--- src/rtl/weight_buffer_ctrl.sv ---
`default_nettype none
// weight_buffer_ctrl: loads DDR beats into weight-buffer rows and grants kernel-window reads that avoid rows still loading.
// Rev 1.0
module weight_buffer_ctrl #(
    parameter int ADDR_LEN     = 16,
    parameter int BUFFER_NUM   = 32,
    parameter int DDR_DATA_LEN = 256,
    parameter int DATA_LEN     = 64
) (
    input  logic                    clk,
    input  logic                    rst_n,
    input  logic                    load_start,
    input  logic [ADDR_LEN-1:0]     load_base,
    input  logic [ADDR_LEN-1:0]     load_len,
    input  logic                    ddr_valid,
    output logic                    ddr_ready,
    input  logic [DDR_DATA_LEN-1:0] ddr_data,
    output logic [DDR_DATA_LEN-1:0] data_wr,
    output logic [ADDR_LEN-1:0]     wr_addr,
    output logic [BUFFER_NUM-1:0]   wr_en,
    output logic                    load_busy,
    output logic                    load_done,
    input  logic                    rd_req,
    input  logic [ADDR_LEN-1:0]     rd_addr,
    output logic                    rd_ack,
    output logic                    rd_conf,
    output logic [ADDR_LEN-1:0]     st_rd_addr,
    input  logic                    wb_ker_en,
    output logic                    ker_done,
    output logic [15:0]             ker_cnt
);
    localparam int GRP  = DDR_DATA_LEN / DATA_LEN;
    localparam int NGRP = BUFFER_NUM / GRP;
    localparam int GW   = (NGRP > 1) ? $clog2(NGRP) : 1;
    localparam logic [ADDR_LEN-1:0] WIN_SPAN = ADDR_LEN'(9);

    typedef enum logic [0:0] {L_IDLE = 1'b0, L_RUN = 1'b1} l_state_t;
    typedef enum logic [1:0] {R_IDLE = 2'd0, R_ISSUE = 2'd1, R_WAIT = 2'd2} r_state_t;

    l_state_t              l_state, l_next;
    r_state_t              r_state, r_next;
    logic [ADDR_LEN-1:0]   row, rows_left, end_row;
    logic [GW-1:0]         grp;
    logic [BUFFER_NUM-1:0] wr_en_nxt;
    logic [ADDR_LEN-1:0]   fwd_off, back_off, remain;
    logic                  beat, grp_last, last_beat, empty_load, accept_load;
    logic                  blocked, grant;

    assign ddr_ready   = (l_state == L_RUN);
    assign load_busy   = (l_state == L_RUN);
    assign beat        = ddr_valid && ddr_ready;
    assign grp_last    = (grp == GW'(NGRP - 1));
    assign last_beat   = beat && grp_last && (rows_left == ADDR_LEN'(1));
    assign accept_load = (l_state == L_IDLE) && load_start;
    assign empty_load  = accept_load && (load_len == '0);

    always_comb begin
        for (int i = 0; i < BUFFER_NUM; i++) begin
            wr_en_nxt[i] = (grp == GW'(i / GRP));
        end
    end

    always_comb begin
        l_next = l_state;
        case (l_state)
            L_IDLE:  if (accept_load && !empty_load) l_next = L_RUN;
            L_RUN:   if (last_beat) l_next = L_IDLE;
            default: l_next = L_IDLE;
        endcase
    end

    always_ff @(posedge clk) begin
        if (!rst_n) begin
            l_state   <= L_IDLE;
            row       <= '0;
            rows_left <= '0;
            end_row   <= '0;
            grp       <= '0;
            data_wr   <= '0;
            wr_addr   <= '0;
            wr_en     <= '0;
            load_done <= 1'b0;
        end else begin
            l_state   <= l_next;
            load_done <= last_beat || empty_load;
            wr_en     <= beat ? wr_en_nxt : '0;
            if (beat) begin
                data_wr <= ddr_data;
                wr_addr <= row;
                if (grp_last) begin
                    grp       <= '0;
                    row       <= row + ADDR_LEN'(1);
                    rows_left <= rows_left - ADDR_LEN'(1);
                end else begin
                    grp <= grp + GW'(1);
                end
            end
            if (accept_load) begin
                row       <= load_base;
                rows_left <= load_len;
                end_row   <= load_base + load_len - ADDR_LEN'(1);
                grp       <= '0;
            end
        end
    end

    // Circular-interval overlap: either the pending range starts inside the
    // window, or the window starts inside the pending range.
    assign fwd_off  = row - rd_addr;
    assign back_off = rd_addr - row;
    assign remain   = end_row - row;
    assign blocked  = load_busy && ((fwd_off <= WIN_SPAN) || (back_off <= remain));

    always_comb begin
        r_next   = r_state;
        grant    = 1'b0;
        rd_conf  = 1'b0;
        rd_ack   = 1'b0;
        ker_done = 1'b0;
        case (r_state)
            R_IDLE: begin
                if (rd_req && !blocked) begin
                    grant  = 1'b1;
                    r_next = R_ISSUE;
                end
            end
            R_ISSUE: begin
                rd_conf = 1'b1;
                rd_ack  = 1'b1;
                r_next  = R_WAIT;
            end
            R_WAIT: begin
                // Gated by rst_n so a read abandoned by reset never reports completion.
                ker_done = wb_ker_en && rst_n;
                if (wb_ker_en) r_next = R_IDLE;
            end
            default: r_next = R_IDLE;
        endcase
    end

    always_ff @(posedge clk) begin
        if (!rst_n) begin
            r_state    <= R_IDLE;
            st_rd_addr <= '0;
            ker_cnt    <= '0;
        end else begin
            r_state <= r_next;
            if (grant) st_rd_addr <= rd_addr;
            if (ker_done) ker_cnt <= ker_cnt + 16'd1;
        end
    end
endmodule
`default_nettype wire

--- config.mk ---
export PLATFORM = asap7
export DESIGN_NAME = weight_buffer_ctrl
export DESIGN_NICKNAME = d
export VERILOG_FILES = /design/src/rtl/weight_buffer_ctrl.sv
export SDC_FILE = /design/constraint.sdc
export NUM_CORES = 1
export LEC_CHECK = 0
export BUFFER_PORTS_ARGS = -buffer_cell BUFx4_ASAP7_75t_R
export CAP_MARGIN = 20
export CORE_MARGIN = 1
export CORE_UTILIZATION = 58
export CORNER = BC
export DETAILED_ROUTE_END_ITERATION = 10
export PLACE_DENSITY = 0.94
export SYNTH_ARGS = -nofsm -noshare
export SYNTH_HDL_FRONTEND = slang
export SYNTH_SLANG_ARGS = --single-unit
--- constraint.sdc ---
# times in ps, capacitances in fF
create_clock -name clk -period 710 [get_ports clk]
set_input_delay 71 -clock clk [delete_from_list [all_inputs] [get_ports clk]]
set_output_delay 71 -clock clk [all_outputs]
set_load 2 [all_outputs]
==> summary.md, run 1 <==
The flow ran to the end, and the final reports show no timing, DRC or antenna violations. The routed layout has 23,663 vias. The die covers 580.0 um^2. In this run the worst hold path is classified as input pin to flip-flop. Synthesis produced a netlist with a net count of 2,581. In this run the tool buffered the top-level ports with 651 buffer cells. The worst hold path passes through 2 cells.

The commonest non-fill, non-tap cell in the layout was BUFx4. Data arrives at the worst endpoint at 535 ps. The global-route total usage across every layer was 0.1593; the layout cell share with drive strength beyond 1 was 0.4860. Detailed placement finished with a half-perimeter wire length of 6.129 mm. The number of DRC violations after detailed routing was 0; the max-slew violation total from the final report was 0. Yosys attributes the largest share of cell area to DFFHQNx1 38%, OA211x2 13%, AO21x1 11%.

The slack of the worst reg-to-reg path is 233 ps, and the share of the clock period used by the worst path is 0.6716. The net count of the finished layout is 3,065. The die height is 24.08 um, and the fraction of synthesis flops using an asynchronous set or reset pin is 0. For the last weighted congestion value of the routability-driven placer, the log shows 0.6240.

The post-synthesis cell type with the largest combined area is DFFHQNx1. The worst setup path is launched from a flip-flop. For the relative slew slack, the log shows 0.1464. The post-detailed-route via-to-cell ratio was 8.101. The tools report the data required time at the worst endpoint as 768 ps.

In this run, CTS created clock tree buffers numbering 19. The library cells used most frequently in the layout, excluding fill and tap cells, are 651 x BUFx4, 383 x INVx1, 367 x DFFHQNx1. The number of nets still failing antenna checks after routing was 0; the count of synthesis-stage warnings from yosys was 1. For the count of H-tree levels built during CTS, the log shows 1. The first global-routing pass estimated 11.92 mm of wire. In the final timing run, aggregate negative setup slack is 0 ps. Counting flops and latches in the post-synthesis netlist gives 367. In this run the static leakage power is 0.2358 uW.

Worst setup path category: flip-flop to flip-flop. The maximum fanout along the worst path was 18; the number of buffers on the longest clock path was 3. The post-synthesis to final-layout area growth came out at 23.04%. STA classifies the critical path endpoint as a flip-flop.

Dividing total power by cell area gives a power density of 6271 mW/mm^2. Counting I/O delays and the setup requirement, the final critical path takes 476.8 ps. The detailed router's first-iteration violation count was 652; the total wire length was 8.062 mm. The count of different cell masters after synthesis came out at 47. 652 I/O pins were placed. The number of inserted diodes came out at 0. The pin count of the biggest net entering global routing was 197; the average size of a mapped cell was 0.1249 um^2. The post-synthesis cell area is 282.9 um^2. The cell count after synthesis came out at 2,265.

The worst register-to-register path ends at st_rd_addr[10]. The post-route clock skew was 10.30 ps. Setup repair after global routing left no endpoint under its margin.

For the count of final hold-check violations, the log shows 0. The worst voltage drop across the vdd grid is 0.005427 V, and the transition time at the pin with the least slew margin is 273.2 ps. The portion of the post-synthesis area used by sequential elements was 0.3784; the number of hold-repair buffers added at the cts stage was 0. The run gives 20,925 as the via count of the first global-routing pass.

The path depth of the worst reg2reg path came out at 14. After clock tree synthesis, the repair step resized 0 gates. The initial cell density of the core was 0.5870. The total overflow left after global routing is 0. Dividing the detail-routed wire length by the instance count gives 2.760 um. The run gives 481.8 um^2 as the core box area. The clock tree root buffer cell is BUFx8. Hold path endpoint: data_wr[101]. The number of search-and-repair iterations in the first detailed-routing pass is 6.

Setup violations remaining at the end of the flow were counted as 0. The later pin in the worst-skew pair is clocked with a latency of 74 ps. The overall die width is 24.08 um. The clock net in this run drives a total of 367 sinks.

The floorplan has 81 rows. Total of max-cap violations: 0. The origin of the worst min-delay path is ddr_data[101]. The clock slew seen by the registers of the worst setup and hold paths is 17 ps, and the achievable frequency is 2.097 GHz. Dominant synthesized flop cell: DFFHQNx1. The final design utilization came out at 0.7223. Fraction of post-synthesis cell area in the top cell type by area: 0.3784. TritonCTS built the clock tree. Buffers added to address setup during post-CTS repair amount to 0. The startpoint identified for the worst register-to-register timing path is row[1].
state kept, by name (all words and copies together), names as in the netlist:
register	cells
end_row	16
ker_cnt	16
r_state	2
load_done	1
st_rd_addr	16
ddr_ready	1
row	16
wr_addr	16
rows_left	16
wr_en	8
grp	3
data_wr	256
stage by stage:
step | cells | total power [uW] | setup slack, ps | hold slack [ps] | instance area, um^2
after floorplan | 2265 | 1462 | 266.4 | 43.22 | 282.9
after global placement | 2888 | 1635 | 234.5 | 45.48 | 340.0
after detailed placement | 2888 | 1646 | 229.1 | 47.17 | 340.0
after CTS | 2919 | 2177 | 242.9 | 18.38 | 347.4
after global routing | 2921 | 2225 | 220.5 | 16.37 | 348.0
final | 2921 | 2182 | 233.2 | 20.41 | 348.0
critical path: stages, from the launching register on:
cell      delay, ps
DFFHQNx1         66
INVx2            24
FAx1             34
AO221x1          28
AND5x1           34
OA211x2          26
OA21x2           19
OA211x2          22
NOR3x1           10
XNOR2x2          22
NAND3x1          18
AOI221x1         16
OR3x1            57
NAND2x2          47
OA211x2          29
worst max path at each step:
stage / startpoint / end
final: row[1] / st_rd_addr[10]
after global routing: row[1] / st_rd_addr[10]
after CTS: row[1] / st_rd_addr[10]
after detailed placement: rd_addr[1] / st_rd_addr[12]
after global placement: rd_addr[1] / st_rd_addr[10]
after floorplan: rd_addr[0] / st_rd_addr[2]
final cells by class:
class                           instances  area, um^2
Inverter                              385       16.88
Tap cell                              162       4.724
Multi-Input combinational cell       1316       144.0
Clock inverter                          5      0.5103
Sequential cell                       367       107.0
Timing Repair Buffer                  660       68.04
Clock buffer                           26       6.867
Fill cell                            2140       133.8
power by group:
group          internal, uW  total, uW  switching, uW  leakage (uW)
Clock                   275        554            279       0.00716
Combinational           419        742            323         0.169
Sequential              856        886           30.5        0.0598
Total                  1550       2180            632         0.236
kinds of logic (layout without fill, tap and decap cells):
logic type,Yosys count,in the layout,synth area share
and+or+nand+nor,323,323,0.1061
xor gates and xnor gates,119,119,0.06768
DFF,367,367,0.3784
buffers and inverters,582,1076,0.1129
adders and majority gates,30,30,0.01546
AOI/OAI and AO/OA,844,844,0.3195
cell usage after synthesis (20+ instances only):
master and instances:
AND2x2 67, AND3x1 44, AO21x1 354, AO22x1 22
AO32x1 20, BUFx2 182, DFFHQNx1 367, INVx1 384
MAJx2 24, NAND2x1 53, NOR2x1 28, OA211x2 326
OA21x2 54, OR2x2 41, OR3x1 35, XNOR2x2 87
XOR2x2 28
per-layer routing:
layer | routed length, um | vias to the layer above | part of all wire | global-route usage
M1 | - | 8681 | - | -
M2 | 2393 | 12345 | 0.30 | 0.3310
M3 | 3728 | 2173 | 0.46 | 0.3151
M4 | 1430 | 454 | 0.18 | 0.08219
M5 | 505 | 8 | 0.063 | 0.05499
M6 | 3 | 2 | 0.00037 | 0
M7 | 0 | - | 0 | 0
No activity file was read; power rests on OpenSTA's default activity.
==> run 2, diff against run 1 <==
CORE_UTILIZATION = 54   (was 58)
PLACE_DENSITY = 0.89   (was 0.94)
clock period = 480 ps   (was 710 ps; I/O delays follow)
==> run 2 against run 1 <==
  * The run now ends with max-slew violations unresolved
  * Via count up 5.4%
  * Register-to-register slack got worse by 200 ps
  * Clock power increased by 50%
  * Cell count is 7.4% higher
  * Critical path depth did not move
  * Maximum frequency increased by 6.6%
  * Power rose by 51%
  * Sequential share of layout area fell by 1.3 points
  * Clock-buffer cell count rose by 4
  * Global-route usage is 0.31 points lower
==> summary.md, run 2 (same netlist as run 1, synthesis figures left out) <==
In this run the static leakage power is 0.2451 uW. The flow ran to the end, but the final reports show violations. The run gives 540 ps as the data required time at the worst endpoint. Clock tree synthesis inserted a total of 20 buffers. The first global-routing pass estimated 12.37 mm of wire. The tools report the area of the die as 619.3 um^2. The tools report the count of H-tree levels built during CTS as 1. Data on the critical path arrives at its endpoint at 507 ps. The relative slew slack is -0.2564.

The tools report the total wire length as 8.617 mm. Counting along the longest clock path gives a buffer depth of 3. 652 I/O pins were placed. Final layout net count: 3,272.

Clock period minus worst slack: 447.5 ps. For this design the ratio of total power to cell area is 9050 mW/mm^2. Post-CTS repair changed the size of 0 cells.

The last weighted congestion value of the routability-driven placer was 0.6319. The maximum fanout along the worst path came out at 18. Across all layers, the routed design uses 24,935 vias.

The clock reaches the later pin of the worst-skew pair after 73 ps. The count of nets left with antenna violations once routing finished came out at 0. The internal power of the cells totals 2333 uW. The tools report the core box area as 518.1 um^2. From left edge to right edge, the die measures 24.89 um. Switching power as a share of total power: 0.2906.

The hold path endpoint is data_wr[255]. For the number of inserted diodes, the log shows 0. The post-detailed-route via-to-cell ratio is 7.949, and the half-perimeter wire length after detailed placement is 6.107 mm. In this run the worst hold path is classified as input pin to flip-flop. The run gives 21,933 as the via count of the first global-routing pass. The global-route total usage across every layer came out at 0.1561. The tools report the critical register-to-register path startpoint as row[0].

The run gives 0 as the total congestion overflow. The average wire per cell in the routed design came out at 2.747 um. The total of max-cap violations came out at 0. The logs give 0.7014 for the final design utilization and 955.5 uW for the switching power of the nets.

In this run the register-to-register setup slack is 32 ps. Max-slew violation total from the final report: 89. The pre-antenna-repair detailed-routing pass consisted of 4 iterations. The worst register-to-register path ends at st_rd_addr[15]. The commonest non-fill, non-tap cell in the layout is BUFx4. For the final routed database, the setup TNS stands at 0 ps. Based on the critical path, the design can be clocked at up to 2.235 GHz. For the sequential cell fraction of total power, the log shows 0.398.

The top cell types in the final layout, fill and taps aside, are 651 x BUFx4, 383 x INVx1, 367 x DFFHQNx1. Count of final hold-check violations: 0. The run gives 0.5460 as the initial cell density of the core. Setup repair after global routing left no endpoint under its margin.

The run gives 0.003603 V as the worst voltage drop across the vdd grid. STA classifies the critical path endpoint as a flip-flop. By startpoint and endpoint, the worst setup path is classified as flip-flop to flip-flop.

The tools report the combinational share of power as 0.349. The instance area at placement was 341.0 um^2; the die height was 24.89 um. Count of input and output buffers: 651. Clock tree root buffer cell: BUFx8. Entering global routing, the biggest net connects 189 pins. The flip-flop count of the largest register after layout was 256; the path depth of the worst reg2reg path was 14. Detailed router's first-iteration violation count: 722. In this run the most critical hold path is launched from ddr_data[255]. Clock-pin slew was measured on the worst setup and hold paths at 14 ps.

The worst hold path passes through 2 cells. The standard-cell row count is 84. The checks that failed: max-slew violations. The sum of internal, switching and leakage power is 3288 uW, and the share of the clock period used by the worst path is 0.9323. The layout cell share with drive strength beyond 1 works out to 0.5224. Post-route clock skew: 8.957 ps. The post-synthesis to final-layout area growth was 28.46%; the count of final setup violators was 0. The tools report the kind of launch point of the worst setup path as a flip-flop. The number of DRC violations after detailed routing is 0. The tree built by TritonCTS fans out to 367 sinks. Counting flops per register, the top entry is data_wr. TritonCTS built the clock tree. At the pin with the least slew margin, the transition time is 402.0 ps. With fillers left out, the area of the finished cells amounts to 363.3 um^2. The clock share of power came out at 0.253.
==> run 2: cell types whose count changed in the layout (fill, tap and decap cells not counted), sizes merged <==
cell | previous run | this run
BUF | 686 | 896
==> run 2: worst max path at each step <==
stage | startpoint | slack [ps] | endpoint | cells past startpoint
after global routing | row[0] | 20 | st_rd_addr[13] | 14
after floorplan | row[1] | 59 | st_rd_addr[2] | 17
after global placement | rd_addr[1] | 30 | st_rd_addr[13] | 15
after CTS | row[0] | 37 | st_rd_addr[15] | 15
final | row[0] | 32 | st_rd_addr[15] | 14
after detailed placement | rd_addr[1] | 26 | st_rd_addr[15] | 15
==> run 2: timing repair <==
item	in CTS	in global routing
hold buffers	157	41
setup buffers	0	0
hold endpoints to repair	157	41
==> run 2: routing by layer <==
layer	GRT usage	wire length, um
M2	0.3165	2517
M3	0.3174	4083
M4	0.08082	1492
M5	0.04876	516
M6	0	2
M7	0.0008148	5
==> run 2: stage by stage <==
step / cells / worst slack, ps / hold slack (ps)
2_1_floorplan: 2265 / 59.00 / 43.22
3_3_place_gp: 2903 / 30.32 / 45.08
3_5_place_dp: 2903 / 26.11 / 45.71
4_1_cts: 3095 / 36.98 / 0.009444
5_1_grt: 3137 / 20.26 / -0.4841
6_report: 3137 / 32.49 / 2.226
==> run 2: area by class of cell <==
| cell class | instances | area (um^2) |
|---|---|---|
| Inverter | 385 | 16.88 |
| Clock inverter | 5 | 0.4666 |
| Fill cell | 2143 | 154.7 |
| Timing Repair Buffer | 866 | 82.95 |
| Tap cell | 168 | 4.899 |
| Clock buffer | 30 | 7.173 |
| Sequential cell | 367 | 107.0 |
| Multi-Input combinational cell | 1316 | 144.0 |
==> run 2: power by group through the flow <==
stage / clock network, uW / logic [uW] / registers (uW)
after floorplan: 0 / 828 / 1330
after global placement: 0 / 1080 / 1340
after detailed placement: 0 / 1090 / 1340
after CTS: 828 / 1120 / 1310
after global routing: 860 / 1180 / 1310
final: 831 / 1150 / 1310
==> run 2: worst max-delay path, stage by stage (launching register included) <==
cell,delay (ps)
DFFHQNx1,53
NOR2x1,18
FAx1,29
AO221x1,28
AND5x1,33
OA211x2,25
OA21x2,19
OA211x2,22
NOR3x1,10
XNOR2x2,22
NAND3x1,19
AOI221x1,16
OR3x1,54
NAND2x2,46
OA211x2,28
==> run 3, diff against run 2 <==
ABC_AREA = 1   (was not set)
CORE_UTILIZATION = 23   (was 54)
PLACE_DENSITY = 0.49   (was 0.89)
==> run 3 against run 2 <==
  * The flow now finishes without violations
  * Worst hold slack better by 6.5 ps
  * Sequential share of layout area decreased by 3.8 points
  * Clock skew grew 2.6 ps
  * Area after synthesis grew 5.9%
  * Critical path type unchanged
  * Largest power group is now combinational cells
==> summary.md, run 3 <==
By area the synthesized netlist is led by DFFHQNx1 36%, OA21x2 20%, INVx1 6.9%. Half-perimeter wire length after detailed placement: 7.969 mm. Counting flops per register, the top entry is data_wr.

IR analysis of the VDD net gives a maximum drop of 0.003010 V. Synthesis produced 2,463 cells. The tools report the detailed router's first-iteration violation count as 294. The die is 38.09 um wide. The first global-routing pass estimated 14.59 mm of wire. The relative slew slack is 0.4073.

STA puts the critical path data arrival time at 456 ps. Synthesis produced a netlist with a net count of 2,779. Layout cell share with drive strength beyond 1: 0.5858. The run gives 0.3572 as the portion of the post-synthesis area used by sequential elements. The pre-antenna-repair detailed-routing pass consisted of 4 iterations. Setup violations remaining at the end of the flow were counted as 0. Via total after detailed routing: 25,360. The count of final hold-check violations was 0; the flip-flop count of the largest register after layout was 256. TritonCTS built the clock tree. Most frequent cell after synthesis: OA21x2.

After detailed routing, the average wire length per cell comes to 2.625 um. The initial cell density of the core came out at 0.2316. The number of different library cells used by synthesis comes to 43. Count of H-tree levels built during CTS: 1. Summed over all layers, the routed wires come to 10.30 mm. For this design the ratio of total power to cell area is 9394 mW/mm^2. The post-detailed-route via-to-cell ratio is 6.464.

The tools report the clock tree root buffer cell as BUFx8. Setup repair after global routing left no endpoint under its margin. The largest total area in the synthesized netlist belongs to DFFHQNx1.

Among all flip-flop cells after synthesis, the most frequent one is DFFHQNx1. The fraction of synthesis flops using an asynchronous set or reset pin works out to 0. Across the run, the number of max-cap violations was 0. The clock slew seen by the registers of the worst setup and hold paths came out at 14 ps.

The share of the clock period used by the worst path was 0.8092. The number of nets still failing antenna checks after routing was 0. The global-route total usage across every layer was 0.08276; the clock period minus worst slack was 388.4 ps. The max-slew violation total from the final report came out at 0. For flop-to-flop paths, the worst setup slack is 92 ps. The number of DRC violations after detailed routing came out at 0. Entering global routing, the biggest net connects 88 pins. The logs give 8.748 ps for the worst hold margin and 0.5815 for the last weighted congestion value of the routability-driven placer. The transition time at the pin with the least slew margin came out at 189.7 ps. In this run the deepest clock path goes through 3 buffers. 652 I/O pins were placed.

Of all nets on the critical path, the largest fanout is 17. The fraction of post-synthesis cell area in the top cell type by area is 0.3572. The post-route clock skew is 11.59 ps, and the post-synthesis to final-layout area growth is 39.09%. In this run the static leakage power is 0.2823 uW. The layout has 6,196 filler cells. The mapped netlist covers 299.6 um^2. The accumulated negative setup slack came out at 0 ps.

The library cells used most frequently in the layout, excluding fill and tap cells, are 650 x BUFx4, 590 x OA21x2, 580 x BUFx2. CTS saw 367 sinks. The via count of the first global-routing pass came out at 24,137.

After synthesis, the most frequently instantiated cells are 590 x OA21x2, 471 x INVx1, 367 x DFFHQNx1. The later pin in the worst-skew pair is clocked with a latency of 80 ps. In this run the vertical extent of the chip is 38.09 um. The nature of the critical path endpoint is a flip-flop. The worst hold path belongs to the class input pin to flip-flop. The critical path in this run is classified as flip-flop to flip-flop. After floorplanning, the core was divided into 133 placement rows. For the data required time at the worst endpoint, the log shows 548 ps.

0 antenna diodes ended up in the layout. The achievable frequency is 2.574 GHz, and the total congestion overflow is 0. The design draws 3914 uW. Buffers added to address setup during post-CTS repair amount to 0. The core region is 0.001293 mm^2. Leaving out fill and tap cells, the most frequent cell in the layout is BUFx4. The count of synthesis-stage warnings from yosys came out at 1.

For the number of buffers created by CTS, the log shows 24. The number of synthesized register bits was 367; the average size of a mapped cell was 0.1216 um^2. The run finished with clean final reports. Input and output buffers added on the ports amount to 651.

The final layout net count is 3,890. The kind of launch point of the worst setup path is a flip-flop. The die covers 0.001451 mm^2.
run 3: worst max-delay path, cell delays in order, from the launching register on:
cell      delay, ps
DFFHQNx1         64
NAND2x1          31
INVx1            16
AOI21x1          23
NOR2x1           17
OAI21x1          18
NAND2x1           9
XOR2x2           30
XOR2x1           22
NOR2x2           13
NAND2x2          13
INVx2             8
NAND2x1          11
OAI21x1           9
OAI21x1          11
BUFx3            30
AND3x4           31
run 3: worst paths after layout:
kind                      from          end  cells after the start
hold reg to reg    ker_cnt[15]  ker_cnt[15]                      1
setup / recovery        row[2]   r_state[0]                     16
setup reg to reg        row[2]   r_state[0]                     16
hold / removal    load_base[5]       row[5]                      3
run 3: cell type report:
type | instances | area (um^2) | area share
Sequential cell | 367 | 107.0 | 0.2568
Inverter | 484 | 21.40 | 0.05137
Clock buffer | 34 | 9.215 | 0.02211
Timing Repair Buffer | 1253 | 111.3 | 0.2671
Clock inverter | 8 | 1.604 | 0.003849
Tap cell | 333 | 9.710 | 0.02330
Multi-Input combinational cell | 1444 | 156.5 | 0.3755
run 3: per-layer routing:
layer  vias to the layer above  wire length, um  GRT usage
M3                        1351             4524     0.1564
M6                           0                0          0
M4                         435             1255    0.04762
M5                           4              681    0.03243
M7                           -                0          0
M1                       10048                -          -
M2                       13522             3835     0.1717
run 3: cell families after synthesis:
| group | Yosys count | synth area share |
|---|---|---|
| compound gates | 857 | 0.3016 |
| fa+ha+maj | 16 | 0.008468 |
| flops | 367 | 0.3572 |
| simple gates | 452 | 0.1480 |
| xor+xnor | 119 | 0.06405 |
| buf+inv | 652 | 0.1207 |
run 3: where the power goes:
part	switching, uW	leakage, uW	total [uW]	internal [uW]
logic	758	0.212	1530	774
clock network	486	0.0100	1050	562
registers	46.3	0.0598	1330	1290
run 3: timing repair:
| action | CTS | global route |
|---|---|---|
| endpoints found under the setup margin | 0 | 0 |
| hold endpoints to repair | 282 | 0 |
| hold buffers | 578 | 0 |
| resized for setup | 0 | 0 |
run 3: per-stage QoR:
stage	worst slack, ps	cells	util	area [um^2]
6_report	91.56	3923	0.3222	416.7
5_1_grt	76.70	3923	0.3222	416.7
4_1_cts	98.19	3923	0.3222	416.7
3_5_place_dp	83.30	3303	0.2812	363.7
3_3_place_gp	73.17	3302	0.2810	363.5
2_1_floorplan	119.1	2463	-	299.6
